[src/rtl/bc_pkg.sv]
// rtl/bc_pkg.sv - shared types, constants and digit validity check for the Bulls & Cows controller
package bc_pkg;

    localparam int NUM_DIGITS = 4;
    localparam int DIGIT_W = 4;
    localparam logic [DIGIT_W-1:0] DIGIT_MAX = 4'd9;

    typedef enum logic [1:0] {
        ST_IDLE         = 2'd0,
        ST_CHECK        = 2'd1,
        ST_OFFER        = 2'd2,
        ST_WAIT_RELEASE = 2'd3
    } entry_state_t;

    // A word is a legal guess when every nibble is a decimal digit and no digit repeats.
    function automatic logic digits_valid(input logic [15:0] word);
        logic [DIGIT_W-1:0] dig [NUM_DIGITS];
        logic ok;
        ok = 1'b1;
        for (int i = 0; i < NUM_DIGITS; i++) begin
            dig[i] = word[i*DIGIT_W +: DIGIT_W];
        end
        for (int i = 0; i < NUM_DIGITS; i++) begin
            if (dig[i] > DIGIT_MAX) begin
                ok = 1'b0;
            end
            for (int j = i + 1; j < NUM_DIGITS; j++) begin
                if (dig[i] == dig[j]) begin
                    ok = 1'b0;
                end
            end
        end
        return ok;
    endfunction

endpackage

[src/rtl/bc_debounce.sv]
// rtl/bc_debounce.sv - button synchroniser, debouncer and rising-edge pulse generator
module bc_debounce
    import bc_pkg::*;
#(
    parameter int DEBOUNCE_CYCLES = 50000,
    parameter int CNT_W = $clog2(DEBOUNCE_CYCLES + 1)
) (
    input  logic clock,
    input  logic reset,
    input  logic raw,
    output logic clean,
    output logic rise
);

    localparam logic [CNT_W-1:0] CNT_MAX  = CNT_W'(DEBOUNCE_CYCLES);
    localparam logic [CNT_W-1:0] CNT_LAST = CNT_W'(DEBOUNCE_CYCLES - 1);
    localparam logic [CNT_W-1:0] CNT_ONE  = CNT_W'(1);

    logic sync1_q, sync2_q;
    logic [1:0] prime_q;
    logic [CNT_W-1:0] cnt_q, cnt_d;
    logic [CNT_W-1:0] low_cnt_q, low_cnt_d;
    logic clean_q, clean_d;
    logic rise_q, rise_d;
    logic armed_q, armed_d;

    // Accept a level change only after it has persisted for DEBOUNCE_CYCLES samples.
    always_comb begin
        cnt_d   = cnt_q;
        clean_d = clean_q;
        if (sync2_q == clean_q) begin
            cnt_d = '0;
        end else if (cnt_q >= CNT_LAST) begin
            clean_d = sync2_q;
            cnt_d   = CNT_MAX;
        end else begin
            cnt_d = cnt_q + CNT_ONE;
        end
    end

    // A button held through reset must be seen released before its next press counts.
    // prime_q masks the reset values still flowing through the synchroniser.
    always_comb begin
        low_cnt_d = low_cnt_q;
        armed_d   = armed_q;
        if (!prime_q[1] || sync2_q) begin
            low_cnt_d = '0;
        end else if (low_cnt_q >= CNT_LAST) begin
            low_cnt_d = CNT_MAX;
            armed_d   = 1'b1;
        end else begin
            low_cnt_d = low_cnt_q + CNT_ONE;
        end
        rise_d = clean_d & ~clean_q & armed_q;
    end

    // Synchroniser, debounce and edge-detect state.
    always_ff @(posedge clock or negedge reset) begin
        if (!reset) begin
            sync1_q   <= 1'b0;
            sync2_q   <= 1'b0;
            prime_q   <= 2'b00;
            cnt_q     <= '0;
            low_cnt_q <= '0;
            clean_q   <= 1'b0;
            rise_q    <= 1'b0;
            armed_q   <= 1'b0;
        end else begin
            sync1_q   <= raw;
            sync2_q   <= sync1_q;
            prime_q   <= {prime_q[0], 1'b1};
            cnt_q     <= cnt_d;
            low_cnt_q <= low_cnt_d;
            clean_q   <= clean_d;
            rise_q    <= rise_d;
            armed_q   <= armed_d;
        end
    end

    assign clean = clean_q;
    assign rise  = rise_q;

endmodule

[src/rtl/bc_guess_entry.sv]
// rtl/bc_guess_entry.sv - captures, validates and offers a four-digit guess on each button press
module bc_guess_entry
    import bc_pkg::*;
#(
    parameter int DEBOUNCE_CYCLES = 50000,
    parameter int CNT_W = $clog2(DEBOUNCE_CYCLES + 1)
) (
    input  logic        clock,
    input  logic        reset,
    input  logic [15:0] sw,
    input  logic        btn,
    output logic [15:0] guess_out,
    output logic        guess_valid,
    input  logic        guess_ready,
    output logic        error
);

    logic btn_clean;
    logic btn_rise;

    entry_state_t state_q, state_d;
    logic [15:0] cap_q, cap_d;
    logic [15:0] guess_q, guess_d;
    logic valid_q, valid_d;
    logic error_q, error_d;

    bc_debounce #(
        .DEBOUNCE_CYCLES(DEBOUNCE_CYCLES),
        .CNT_W(CNT_W)
    ) u_debounce (
        .clock(clock),
        .reset(reset),
        .raw(btn),
        .clean(btn_clean),
        .rise(btn_rise)
    );

    // Entry FSM: one capture per press, one offer per valid capture.
    always_comb begin
        state_d = state_q;
        cap_d   = cap_q;
        guess_d = guess_q;
        valid_d = valid_q;
        error_d = error_q;
        case (state_q)
            ST_IDLE: begin
                if (btn_rise) begin
                    cap_d   = sw;
                    state_d = ST_CHECK;
                end
            end
            ST_CHECK: begin
                if (digits_valid(cap_q)) begin
                    guess_d = cap_q;
                    valid_d = 1'b1;
                    error_d = 1'b0;
                    state_d = ST_OFFER;
                end else begin
                    error_d = 1'b1;
                    state_d = ST_WAIT_RELEASE;
                end
            end
            ST_OFFER: begin
                if (valid_q && guess_ready) begin
                    valid_d = 1'b0;
                    state_d = ST_WAIT_RELEASE;
                end
            end
            ST_WAIT_RELEASE: begin
                if (!btn_clean) begin
                    state_d = ST_IDLE;
                end
            end
            default: state_d = ST_IDLE;
        endcase
    end

    // FSM, capture and output registers.
    always_ff @(posedge clock or negedge reset) begin
        if (!reset) begin
            state_q <= ST_IDLE;
            cap_q   <= 16'h0000;
            guess_q <= 16'h0000;
            valid_q <= 1'b0;
            error_q <= 1'b0;
        end else begin
            state_q <= state_d;
            cap_q   <= cap_d;
            guess_q <= guess_d;
            valid_q <= valid_d;
            error_q <= error_d;
        end
    end

    assign guess_out   = guess_q;
    assign guess_valid = valid_q;
    assign error       = error_q;

endmodule

[config.mk]
export PLATFORM = asap7
export DESIGN_NAME = bc_guess_entry
export DESIGN_NICKNAME = d
export VERILOG_FILES = /design/src/rtl/bc_pkg.sv /design/src/rtl/bc_debounce.sv /design/src/rtl/bc_guess_entry.sv
export SDC_FILE = /design/constraint.sdc
export NUM_CORES = 1
export LEC_CHECK = 0
export BUFFER_PORTS_ARGS = -buffer_cell BUFx2_ASAP7_75t_R
export CAP_MARGIN = 20
export CORE_MARGIN = 1.2
export CORE_UTILIZATION = 30
export CORNER = TC
export DETAILED_ROUTE_END_ITERATION = 16
export GPL_TIMING_DRIVEN = 0
export PLACE_DENSITY = 0.5
export RECOVER_POWER = 25
export SKIP_LAST_GASP = 1
export SLEW_MARGIN = 10
export SYNTH_ARGS = -nofsm -noshare
export SYNTH_HDL_FRONTEND = slang
export SYNTH_HIERARCHICAL = 1
export SYNTH_MINIMUM_KEEP_SIZE = 0
export SYNTH_SLANG_ARGS = --single-unit
[constraint.sdc]
# times in ps, capacitances in fF
create_clock -name clock -period 615 [get_ports clock]
set_clock_uncertainty 20 [all_clocks]
set_input_delay 0 -clock clock [delete_from_list [all_inputs] [get_ports clock]]
set_output_delay 0 -clock clock [all_outputs]
set_load 2 [all_outputs]
# --- Word-level counts from Yosys, hierarchy flattened ---
# Index checks and enable logic that the tools add are counted.
op_classes:
  order_cmp: 6
  reduce_logical: 10
  muxes: 26
  add_sub_neg: 2
  n_eq_ne: 14
  bitwise_logic: 4
op_table:
  columns: ["op", "count"]
  rows:
  - ["16-bit 2-to-1 mux", 4]
  - ["16-bit by 1-bit adder with 16-bit output, second input constant", 2]
  - ["16-bit greater-or-equal comparator, second input constant", 2]
  - ["4-bit equality test", 6]
  - ["1-bit 2-to-1 mux", 17]
  - ["4-bit greater-than comparator, second input constant", 4]
  - ["2-bit case mux with 4 select lines", 1]
  - ["2-bit 2-to-1 mux", 3]
  - ["2-bit != test, second input constant", 3]
  - ["2-bit AND reduction", 3]
  - ["3-bit AND reduction", 2]
  - ["2-bit equality test, second input constant", 2]
  - ["1-bit AND", 2]
  - ["2-bit by 1-bit equality test with 1-bit output, second input constant", 1]
  - ["2-bit logical NOT", 1]
  - ["2-bit by 1-bit != test with 1-bit output, second input constant", 1]
  - ["1-bit NOT", 2]
  - ["1-bit case mux with 2 select lines", 1]
  - ["2-bit nonzero test", 1]
  - ["1-bit equality test", 1]
  - ["1-bit logical AND", 1]
  - ["1-bit logical NOT", 1]
  - ["1-bit logical OR", 1]
totals:
  out_inout_bits: 18
  register_bits: 75
  inputBits: 20
  elab_cells: 75

# --- Depth between registers and ports, before layout ---
# Gate-level depths: netlist of the first run.
depth:
  depth_word: 14
  depth_mapped: 8
  depth_no_buf: 5

# --- Modules after synthesis ---
# The synthesis of the first run kept the hierarchy.
modules_own_cells:
  columns: ["mod", "area_each_um2", "n_inst", "cells_per_inst", "seq_area_each_um2"]
  rows:
  - ["bc_guess_entry", 29.277, 1, 188, 13.647]
  - ["bc_debounce", 27.308, 1, 157, 14.784]

# --- Least setup slack after synthesis of the first run ---
# No wires, ideal clock.
synth_timing:
  kind: "flip-flop to flip-flop"
  start: "register cap_q[15]"
  end: "register guess_q[10], in the netlist guess_out[10]"
  setup_time_ps: 23.5
  t_required_ps: 571.5
  period_less_slack_ps: 298.1
  t_arrival_ps: 254.5
  path_stages_with_launch: 7
  n_path_buf: 1
  path_slack_ps: 316.9
  path_cell_list: "DFFASRHQNx1 -> XOR2x2 -> OR4x1 -> AND4x2 -> NAND2x2 -> BUFx12f -> AOI21x1"
synth_between:
  elab_chain_len: 10
  word_cells_on_any_way: 13
  classes_between: "1 x order compare; 3 x eq/ne; 8 x mux; 1 x reduce/logical"
synth_lines:
  columns: ["element", "line_no", "text"]
  rows:
  - ["start: declaration", "bc_guess_entry.sv:22", "logic [15:0] cap_q, cap_d;"]
  - ["start signal: assignment", "bc_guess_entry.sv:88", "cap_q <= cap_d;"]
  - ["4-bit equality test", "bc_pkg.sv:28", "if (dig[i] == dig[j]) begin"]
  - ["1-bit 2-to-1 mux", "bc_pkg.sv:28", null]
  - ["1-bit 2-to-1 mux", "bc_pkg.sv:24", "if (dig[i] > DIGIT_MAX) begin"]
  - ["1-bit 2-to-1 mux (2 in a row)", "bc_pkg.sv:28", null]
  - ["1-bit 2-to-1 mux", "bc_pkg.sv:24", null]
  - ["1-bit 2-to-1 mux", "bc_pkg.sv:28", null]
  - ["1-bit 2-to-1 mux *", "bc_pkg.sv:24", null]
  - ["1-bit 2-to-1 mux *", "bc_guess_entry.sv:45", "case (state_q)"]
  - ["2-bit AND reduction (no line) *", null, null]
  - ["end signal: assignment", "bc_guess_entry.sv:89", "guess_q <= guess_d;"]
  - ["end: declaration", "bc_guess_entry.sv:23", "logic [15:0] guess_q, guess_d;"]
# Mark *: on every way between the ends. The rest lies on a longest branch, timed or not. The select of a mux whose other input is x is not followed.
# A chain may end at the register's enable or synchronous reset.

# --- Worst setup path after layout of the first run ---
layout_timing:
  start: "register cap_q[12]"
  end: "register valid_q, in the netlist guess_valid"
layout_between:
  elab_chain_len: 11
  word_cells_on_any_way: 14
  classes_between: "1 x order compare; 4 x eq/ne; 8 x mux; 1 x reduce/logical"
layout_lines:
  columns: ["element", "line_no", "text"]
  rows:
  - ["4-bit equality test", "bc_pkg.sv:28", null]
  - ["1-bit 2-to-1 mux", "bc_pkg.sv:28", null]
  - ["1-bit 2-to-1 mux", "bc_pkg.sv:24", null]
  - ["1-bit 2-to-1 mux (2 in a row)", "bc_pkg.sv:28", null]
  - ["1-bit 2-to-1 mux", "bc_pkg.sv:24", null]
  - ["1-bit 2-to-1 mux", "bc_pkg.sv:28", null]
  - ["1-bit 2-to-1 mux *", "bc_pkg.sv:24", null]
  - ["1-bit 2-to-1 mux *", "bc_guess_entry.sv:45", null]
  - ["2-bit != test (no line) *", null, null]
  - ["3-bit AND reduction (no line) *", null, null]
  - ["end signal: assignment", "bc_guess_entry.sv:90", "valid_q <= valid_d;"]
  - ["end: declaration", "bc_guess_entry.sv:24", "logic valid_q, valid_d;"]
# Marked as above.

==> results of run 1 <==
[cell type report]
cell class              instances  area, sq um
clock buffers                  13        1.545
plain buffers                  19        2.362
repair buffers                130        9.477
fillers                       954        110.4
well taps                     100        2.916
inverters                      28        1.225
tie cells                      76        3.324
clock inverters                 3       0.2333
flip-flops and latches         75        28.43
multi-input cells             221        24.48
[sequential cells by signal, indices dropped and copies added, names as in the netlist]
register / count
u_debounce/sync2_q: 1
u_debounce/sync1_q: 1
u_debounce/armed_q: 1
u_debounce/clean: 1
u_debounce/cnt_q: 16
cap_q: 16
guess_valid: 1
u_debounce/prime_q: 2
u_debounce/low_cnt_q: 16
guess_out: 16
state_q: 2
u_debounce/rise: 1
error: 1
[power by group through the flow]
stage                     Combinational (mW)  Sequential [mW]  Clock, mW
after floorplan                      0.00647           0.0856          0
after global placement                0.0120           0.0857          0
after detailed placement              0.0131           0.0857          0
after CTS                             0.0207           0.0831      0.101
after global routing                  0.0215           0.0831      0.106
final                                 0.0200           0.0831     0.0984
[through the flow]
| step | utilization, % | power [mW] | std cells | hold WS [ps] |
|---|---|---|---|---|
| after floorplan | - | 0.09203 | 419 | -41.16 |
| after global placement | 35.48 | 0.09774 | 556 | -14.40 |
| after detailed placement | 35.72 | 0.09882 | 557 | -14.38 |
| after CTS | 40.28 | 0.2047 | 664 | 0.1200 |
| after global routing | 40.12 | 0.2101 | 665 | 0.1295 |
| final | 40.12 | 0.2015 | 665 | 3.523 |
[worst register-to-register path, stage delays in order, from the launching register on]
cell and delay, ps:
DFFASRHQNx1 87, XOR2x2 47, OR4x1 19, AND4x2 52, NAND2x2 33, BUFx12f 31
OAI21x1 9, BUFx2 20
[synthesized netlist by cell type (2+ instances only)]
cell / number / share of area, %
DFFASRHQNx1: 75 / 50
XOR2x2: 37 / 10
AND3x1: 32 / 4.9
INVx1: 28 / 2.2
AO21x1: 25 / 3.9
AOI21x1: 18 / 3.7
NOR2x1: 18 / 2.8
OR4x1: 16 / 2.9
OAI21x1: 13 / 2.7
BUFx6f: 10 / 2.6
OA21x2: 9 / 1.6
OR3x1: 9 / 1.4
AND2x2: 8 / 1.2
OR2x2: 6 / 0.93
NAND2x1: 5 / 0.77
AND4x1: 4 / 0.72
BUFx2: 4 / 0.52
BUFx3: 4 / 0.62
OA211x2: 4 / 0.82
OR5x1: 4 / 0.82
NOR3x1: 3 / 0.85
AND4x2: 2 / 0.41
AO221x1: 2 / 0.52
TIEHIx1: 2 / 0.15
[how the worst min path moves through the flow]
| stage | end | slack, ps | startpoint | depth (start not counted) |
|---|---|---|---|---|
| floorplan | cap_q[0] | -41 | reset | 0 |
| global placement | u_debounce/sync1_q | -14 | btn | 1 |
| detailed placement | u_debounce/sync1_q | -14 | btn | 1 |
| CTS | cap_q[4] | 0.1 | sw[4] | 6 |
| global route | cap_q[12] | 0.1 | sw[12] | 6 |
| finish | cap_q[12] | 4 | sw[12] | 6 |
[routing by layer]
metal / routed length [microns] / track usage (%)
M5: 40 / 2.487
M6: 0 / 0
M4: 51 / 1.046
M3: 562 / 11.02
M7: 0 / 0
M2: 450 / 12.04
[cell families after synthesis]
family                    synth area share [%]
AOI/OAI and AO/OA                        14.56
buffers and inverters                    6.339
and+or+nand+nor                          18.22
xor gates and xnor gates                 10.49
DFF                                      50.24
other                                   0.1546
[what timing repair did]
action | in CTS | in global routing
hold buffers | 91 | 1
setup buffers | 0 | 0
endpoints found under the hold margin | 94 | 1
==> impl_metrics.yaml, run 1 <==
setup_path:
  critPathLaunch: "cap_q[12]"
  timing.critical_path.from_type: "flip-flop"
  crit-reg2reg-capture: "guess_valid"
  worst-path-buf-inv: 2
  critical_path.cell_chain: "XOR2x2 > OR4x1 > AND4x2 > NAND2x2 > BUFx12f > OAI21x1 > BUFx2"
  r2r_worst_path_depth: 7
  worst-endpoint-arrival_ps: 363
  worst-path-max-fanout: 10
  path_depth: 7
  worst-endpoint-required_ps: 643
  critPathMaxStageDelay_ps: 87
  worst-setup-path-type: "reg -> reg"
  endpoint_kind: "flip-flop"
  critical_path.endpoint: "guess_valid"
  ff2ff_setup_slack_ps: 280
  critPathTopFamily: "simple AND/OR/NAND/NOR gates"
  crit_slowest_cell: "DFFASRHQNx1"
  reg2reg_from: "cap_q[12]"
cells_and_area:
  mostFrequentLayoutCells: "BUFx2 (135), TIEHIx1 (76), DFFASRHQNx1 (75)"
  layout-drive-gt1-share_pct: 41.59
  area_growth_pct: 30.77
  final_net_count: 580
  antenna_cells_inserted: 0
  layout_commonest_cell: "BUFx2"
  finish.instance_area_sq_um: 73.99
detailed_routing:
  drt-wirelength-per-cell_microns: 1.662
  drt_wl_total_mm: 1.105
  antenna_violating_nets_post_route: 0
  drt_iter0_drc: 114
  detailedRoute.firstPassIterationCount: 3
  post-route-drc-count: 0
  num_vias: 3945
  via_per_inst: 5.932
yosys:
  synth_warn: 33
  post_synth_instance_area_sq_um: 56.59
  synth-seq-area-share_pct: 50.24
  async_flop_share_pct: 100.0
  average_instance_area_after_synthesis_sq_um: 0.1640
  synth_seq_cells: 75
  dominantRegCellSynth: "DFFASRHQNx1"
  ys_types: 31
  synthesis.instances: 345
placed_design:
  post_dp_cell_area_sq_um: 65.89
  finalWeightedCongestion: 0.5270
  post-place-ws_ps: 292.7
  buffer_ports.inserted: 37
  hpwlAfterDp_microns: 759.8
floorplanning:
  core_sq_um: 184.4
  fp-row-count: 50
  die_wd_microns: 16.13
  chipHeight_microns: 16.13
  io-pin-count: 38
  dieArea_sq_um: 260.3
  start_util_pct: 30.68
clock_tree:
  clockBufferDepth: 2
  cts_tree: "built"
  cts-resized-gates: 0
  tritoncts_buffers: 9
  htreeDepth: 3
  clock_latency_ps: 64
  clock-sinks: 75
  cts.reportedPaths.clkPinSlew_ps: 24
  cts-root-buf: "BUFx4"
timing:
  worst_slew_pin_slew_ps: 183.7
  fin_crit_ps: 335.3
  hold_violations: 0
  timing.final.setup_violations: 0
  slew_viol_final: 0
  grt_setup_unrepaired: "false"
  totalNegativeSetupSlack_ps: 0
  setup_ws_ps: 279.7
  timing.slew.headroom_pct: 42.60
  maxClockFrequency_mhz: 2982
  layout_worst_path_cycle_share_pct: 54.53
grt:
  global_route.usage.total_pct: 5.449
  grt_max_degree: 40
  globalRouteOverflowTotal: 0
  grt_first_pass_wirelength_mm: 1.826
  via_count_of_the_first_global_routing_pass: 3826
hold_path:
  timing.hold.worst.class: "in -> reg"
pwr:
  worst_ir_drop_vdd_v: 0.0008041
  power_leakage_nw: 61.89
  combinationalPowerShare_pct: 9.9
  p_per_area_nw_per_um2: 2723
  p_int_uw: 138.6
  p_seq_share_pct: 41.2
  p_sw_share_pct: 31.17
  power.share.clock_pct: 48.8
  power.switching_uw: 62.80
flow_run:
  max-cap-violations: 0
run_status:
  outcome: "completed"
Note: power is estimated with default switching activity, not from simulation.
==> inputs of run 2 (changes only) <==
--- a/config.mk
+++ b/config.mk
@@ -5,6 +5,7 @@
 export SDC_FILE = /design/constraint.sdc
 export NUM_CORES = 1
 export LEC_CHECK = 0
+export ABC_AREA = 1
 export BUFFER_PORTS_ARGS = -buffer_cell BUFx2_ASAP7_75t_R
 export CAP_MARGIN = 20
 export CORE_MARGIN = 1.2
==> constraint.sdc (replaced) <==
# times in ps, capacitances in fF
create_clock -name clock -period 320 [get_ports clock]
set_clock_uncertainty 20 [all_clocks]
set_input_delay 0 -clock clock [delete_from_list [all_inputs] [get_ports clock]]
set_output_delay 0 -clock clock [all_outputs]
set_load 2 [all_outputs]
==> impl_metrics.yaml, run 2 <==
detailed_routing:
  wirelength_m2_microns: 539
  num_vias: 4324
  antenna_violating_nets_post_route: 0
  drt_iter0_drc: 56
  drt-wirelength-per-cell_microns: 1.435
  drt_wl_total_mm: 1.161
  post-route-drc-count: 0
  m4WireLength_microns: 46
  via_per_inst: 5.345
  detailedRoute.firstPassIterationCount: 2
  wl_m3_microns: 541
setup_path:
  timing.critical_path.from_type: "flip-flop"
  worst-setup-path-type: "reg -> reg"
  worst-endpoint-required_ps: 347
  worst-endpoint-arrival_ps: 326
  reg2reg_from: "cap_q[4]"
  worst-path-buf-inv: 1
  critPathMaxStageDelay_ps: 84
  ff2ff_setup_slack_ps: 21
  critPathTopFamily: "simple AND/OR/NAND/NOR gates"
  worst-path-max-fanout: 10
  crit_slowest_cell: "DFFASRHQNx1"
  critical_path.cell_chain: "XNOR2x2 > NAND2x1 > NOR2x2 > NOR2x2 > NAND2x2 > NOR2x2 > BUFx12f > NAND3x2 > NAND2x2"
  cp_common_cell: "NOR2x2"
  critPathLaunch: "cap_q[4]"
  endpoint_kind: "flip-flop"
floorplanning:
  start_util_pct: 30.48
  io-pin-count: 38
  dieArea_sq_um: 313.1
  die_wd_microns: 17.70
  fp-row-count: 56
  chipHeight_microns: 17.70
  core_sq_um: 230.2
yosys:
  synth_seq_cells: 75
  average_instance_area_after_synthesis_sq_um: 0.1509
  netlist.top_cell.by_area: "DFFASRHQNx1"
  ys_types: 27
  yosysMostFrequentCell: "DFFASRHQNx1"
  synth_largest_type_area_fraction_pct: 40.51
  async_flop_share_pct: 100.0
  synth.top_cells.by_count: "DFFASRHQNx1 (75), INVx1 (68), NOR2x1 (60)"
  post_synth_instance_area_sq_um: 70.19
  synth_warn: 33
  synth.top_cells.by_area: "DFFASRHQNx1 (41%), NOR2x1 (7.5%), XOR2x2 (6.4%)"
  synthesis.instances: 465
  synth-seq-area-share_pct: 40.51
  dominantRegCellSynth: "DFFASRHQNx1"
pwr:
  p_int_uw: 261.3
  power.switching_uw: 131.0
  p_per_area_nw_per_um2: 4405
  power_leakage_nw: 74.12
  p_seq_share_pct: 40.2
  worst_ir_drop_vdd_v: 0.001886
  combinationalPowerShare_pct: 10.5
  p_sw_share_pct: 33.39
  power.share.clock_pct: 49.3
  power.total_uw: 392.4
placed_design:
  hpwlAfterDp_microns: 843.7
  finalWeightedCongestion: 0.5237
  post-place-ws_ps: -7.650
  buffer_ports.inserted: 37
timing:
  setup_ws_ps: 20.57
  worst_slew_pin_slew_ps: 182.7
  totalNegativeSetupSlack_ps: 0
  layout_worst_path_cycle_share_pct: 93.57
  fin_crit_ps: 299.4
  timing.slew.headroom_pct: 42.90
  maxClockFrequency_mhz: 3340
  timing.final.setup_violations: 0
  hold_violations: 0
  grt_setup_unrepaired: "false"
  slew_viol_final: 0
flow_run:
  max-cap-violations: 0
cells_and_area:
  utilization_pct: 38.68
  layout-drive-gt1-share_pct: 39.45
  layout_commonest_cell: "BUFx2"
  mostFrequentLayoutCells: "BUFx2 (140), TIEHIx1 (76), DFFASRHQNx1 (75)"
  final_net_count: 712
  antenna_cells_inserted: 0
  area_growth_pct: 26.90
clock_tree:
  htreeDepth: 3
  clockBufferDepth: 2
  cts-root-buf: "BUFx4"
  clock-sinks: 75
  cts_tree: "built"
  clock_latency_ps: 65
  tritoncts_buffers: 9
  cts.reportedPaths.clkPinSlew_ps: 25
grt:
  global_route.usage.total_pct: 4.808
  grt_max_degree: 40
  grt_first_pass_wirelength_mm: 1.983
  via_count_of_the_first_global_routing_pass: 4174
  globalRouteOverflowTotal: 0
run_status:
  outcome: "completed"
hold_path:
  timing.hold.worst.class: "in -> reg"
  min_from: "guess_ready"
-- run 2: cell count changes after synthesis, sizes merged, moves of 6 or more --
cell and delta:
NOR2 +58, NAND2 +54, INV +41, NAND3 +21
AND3 -20, XNOR2 +18, OR4 -17, OAI21 +12
XOR2 -9, OR3 -7, AND4 -6
-- run 2: worst register-to-register path, stage by stage (launching register included) --
cell	delay [ps]
DFFASRHQNx1	84
XNOR2x2	47
NAND2x1	18
NOR2x2	18
NOR2x2	14
NAND2x2	11
NOR2x2	16
BUFx12f	28
NAND3x2	16
NAND2x2	11
-- run 2: worst paths after layout --
check,cells after the start,end
max,9,guess_out[7]
min,7,state_q[1]
max reg2reg,9,guess_out[7]
min reg2reg,1,u_debounce/sync2_q
max in group asynchronous,7,cap_q[12]
min in group asynchronous,6,u_debounce/cnt_q[5]
-- run 2: what timing repair did --
item / 4_1_cts / 5_1_grt
endpoints found under the hold margin: 95 / 0
hold buffers: 95 / 0
pin swaps: 0 / 1
resized for setup: 0 / 0
setup endpoints to repair: 10 / 11
setup buffers: 5 / 4
-- run 2: cell type report --
cell class	instances	area, sq um
Buffer	21	2.799
Clock buffer	12	1.400
Clock inverter	4	0.3791
Fill cell	1170	141.2
Inverter	69	3.062
Multi-Input combinational cell	298	35.81
Sequential cell	75	28.43
Tap cell	112	3.266
Tie cell	76	3.324
Timing Repair Buffer	142	10.60
-- run 2: power groups by stage --
stage | Clock, mW | Combinational (mW) | Sequential (mW)
after CTS | 0.198 | 0.0429 | 0.158
after detailed placement | 0 | 0.0269 | 0.163
final | 0.194 | 0.0412 | 0.158
after floorplan | 0 | 0.0145 | 0.163
after global placement | 0 | 0.0249 | 0.163
after global routing | 0.208 | 0.0443 | 0.158
-- run 2: through the flow --
stage	hold slack (ps)	cell area, sq um	std cells
after floorplan	-41.16	73.42	539
after global placement	-14.45	79.39	688
after detailed placement	-14.40	79.84	689
after CTS	4.040	89.04	805
after global routing	6.566	89.07	809
final	7.950	89.07	809
-- run 2: kinds of logic (layout without fill, tap and decap cells) --
kind of cell / after synthesis / after routing / synth area share [%]
other cells: 2 / 76 / 0.1246
buf+inv: 90 / 248 / 8.351
simple gates: 179 / 179 / 29.21
xor+xnor: 46 / 46 / 10.70
flops: 75 / 75 / 40.51
compound gates: 73 / 73 / 11.11
-- run 2: per-layer routing --
metal	track usage [%]	vias up	share of wire, %
M7	0	-	0
M6	0	0	0
M5	1.817	0	3.0
M4	1.006	33	4.0
M3	8.926	101	47
M2	11.84	2420	46
M1	-	1770	-
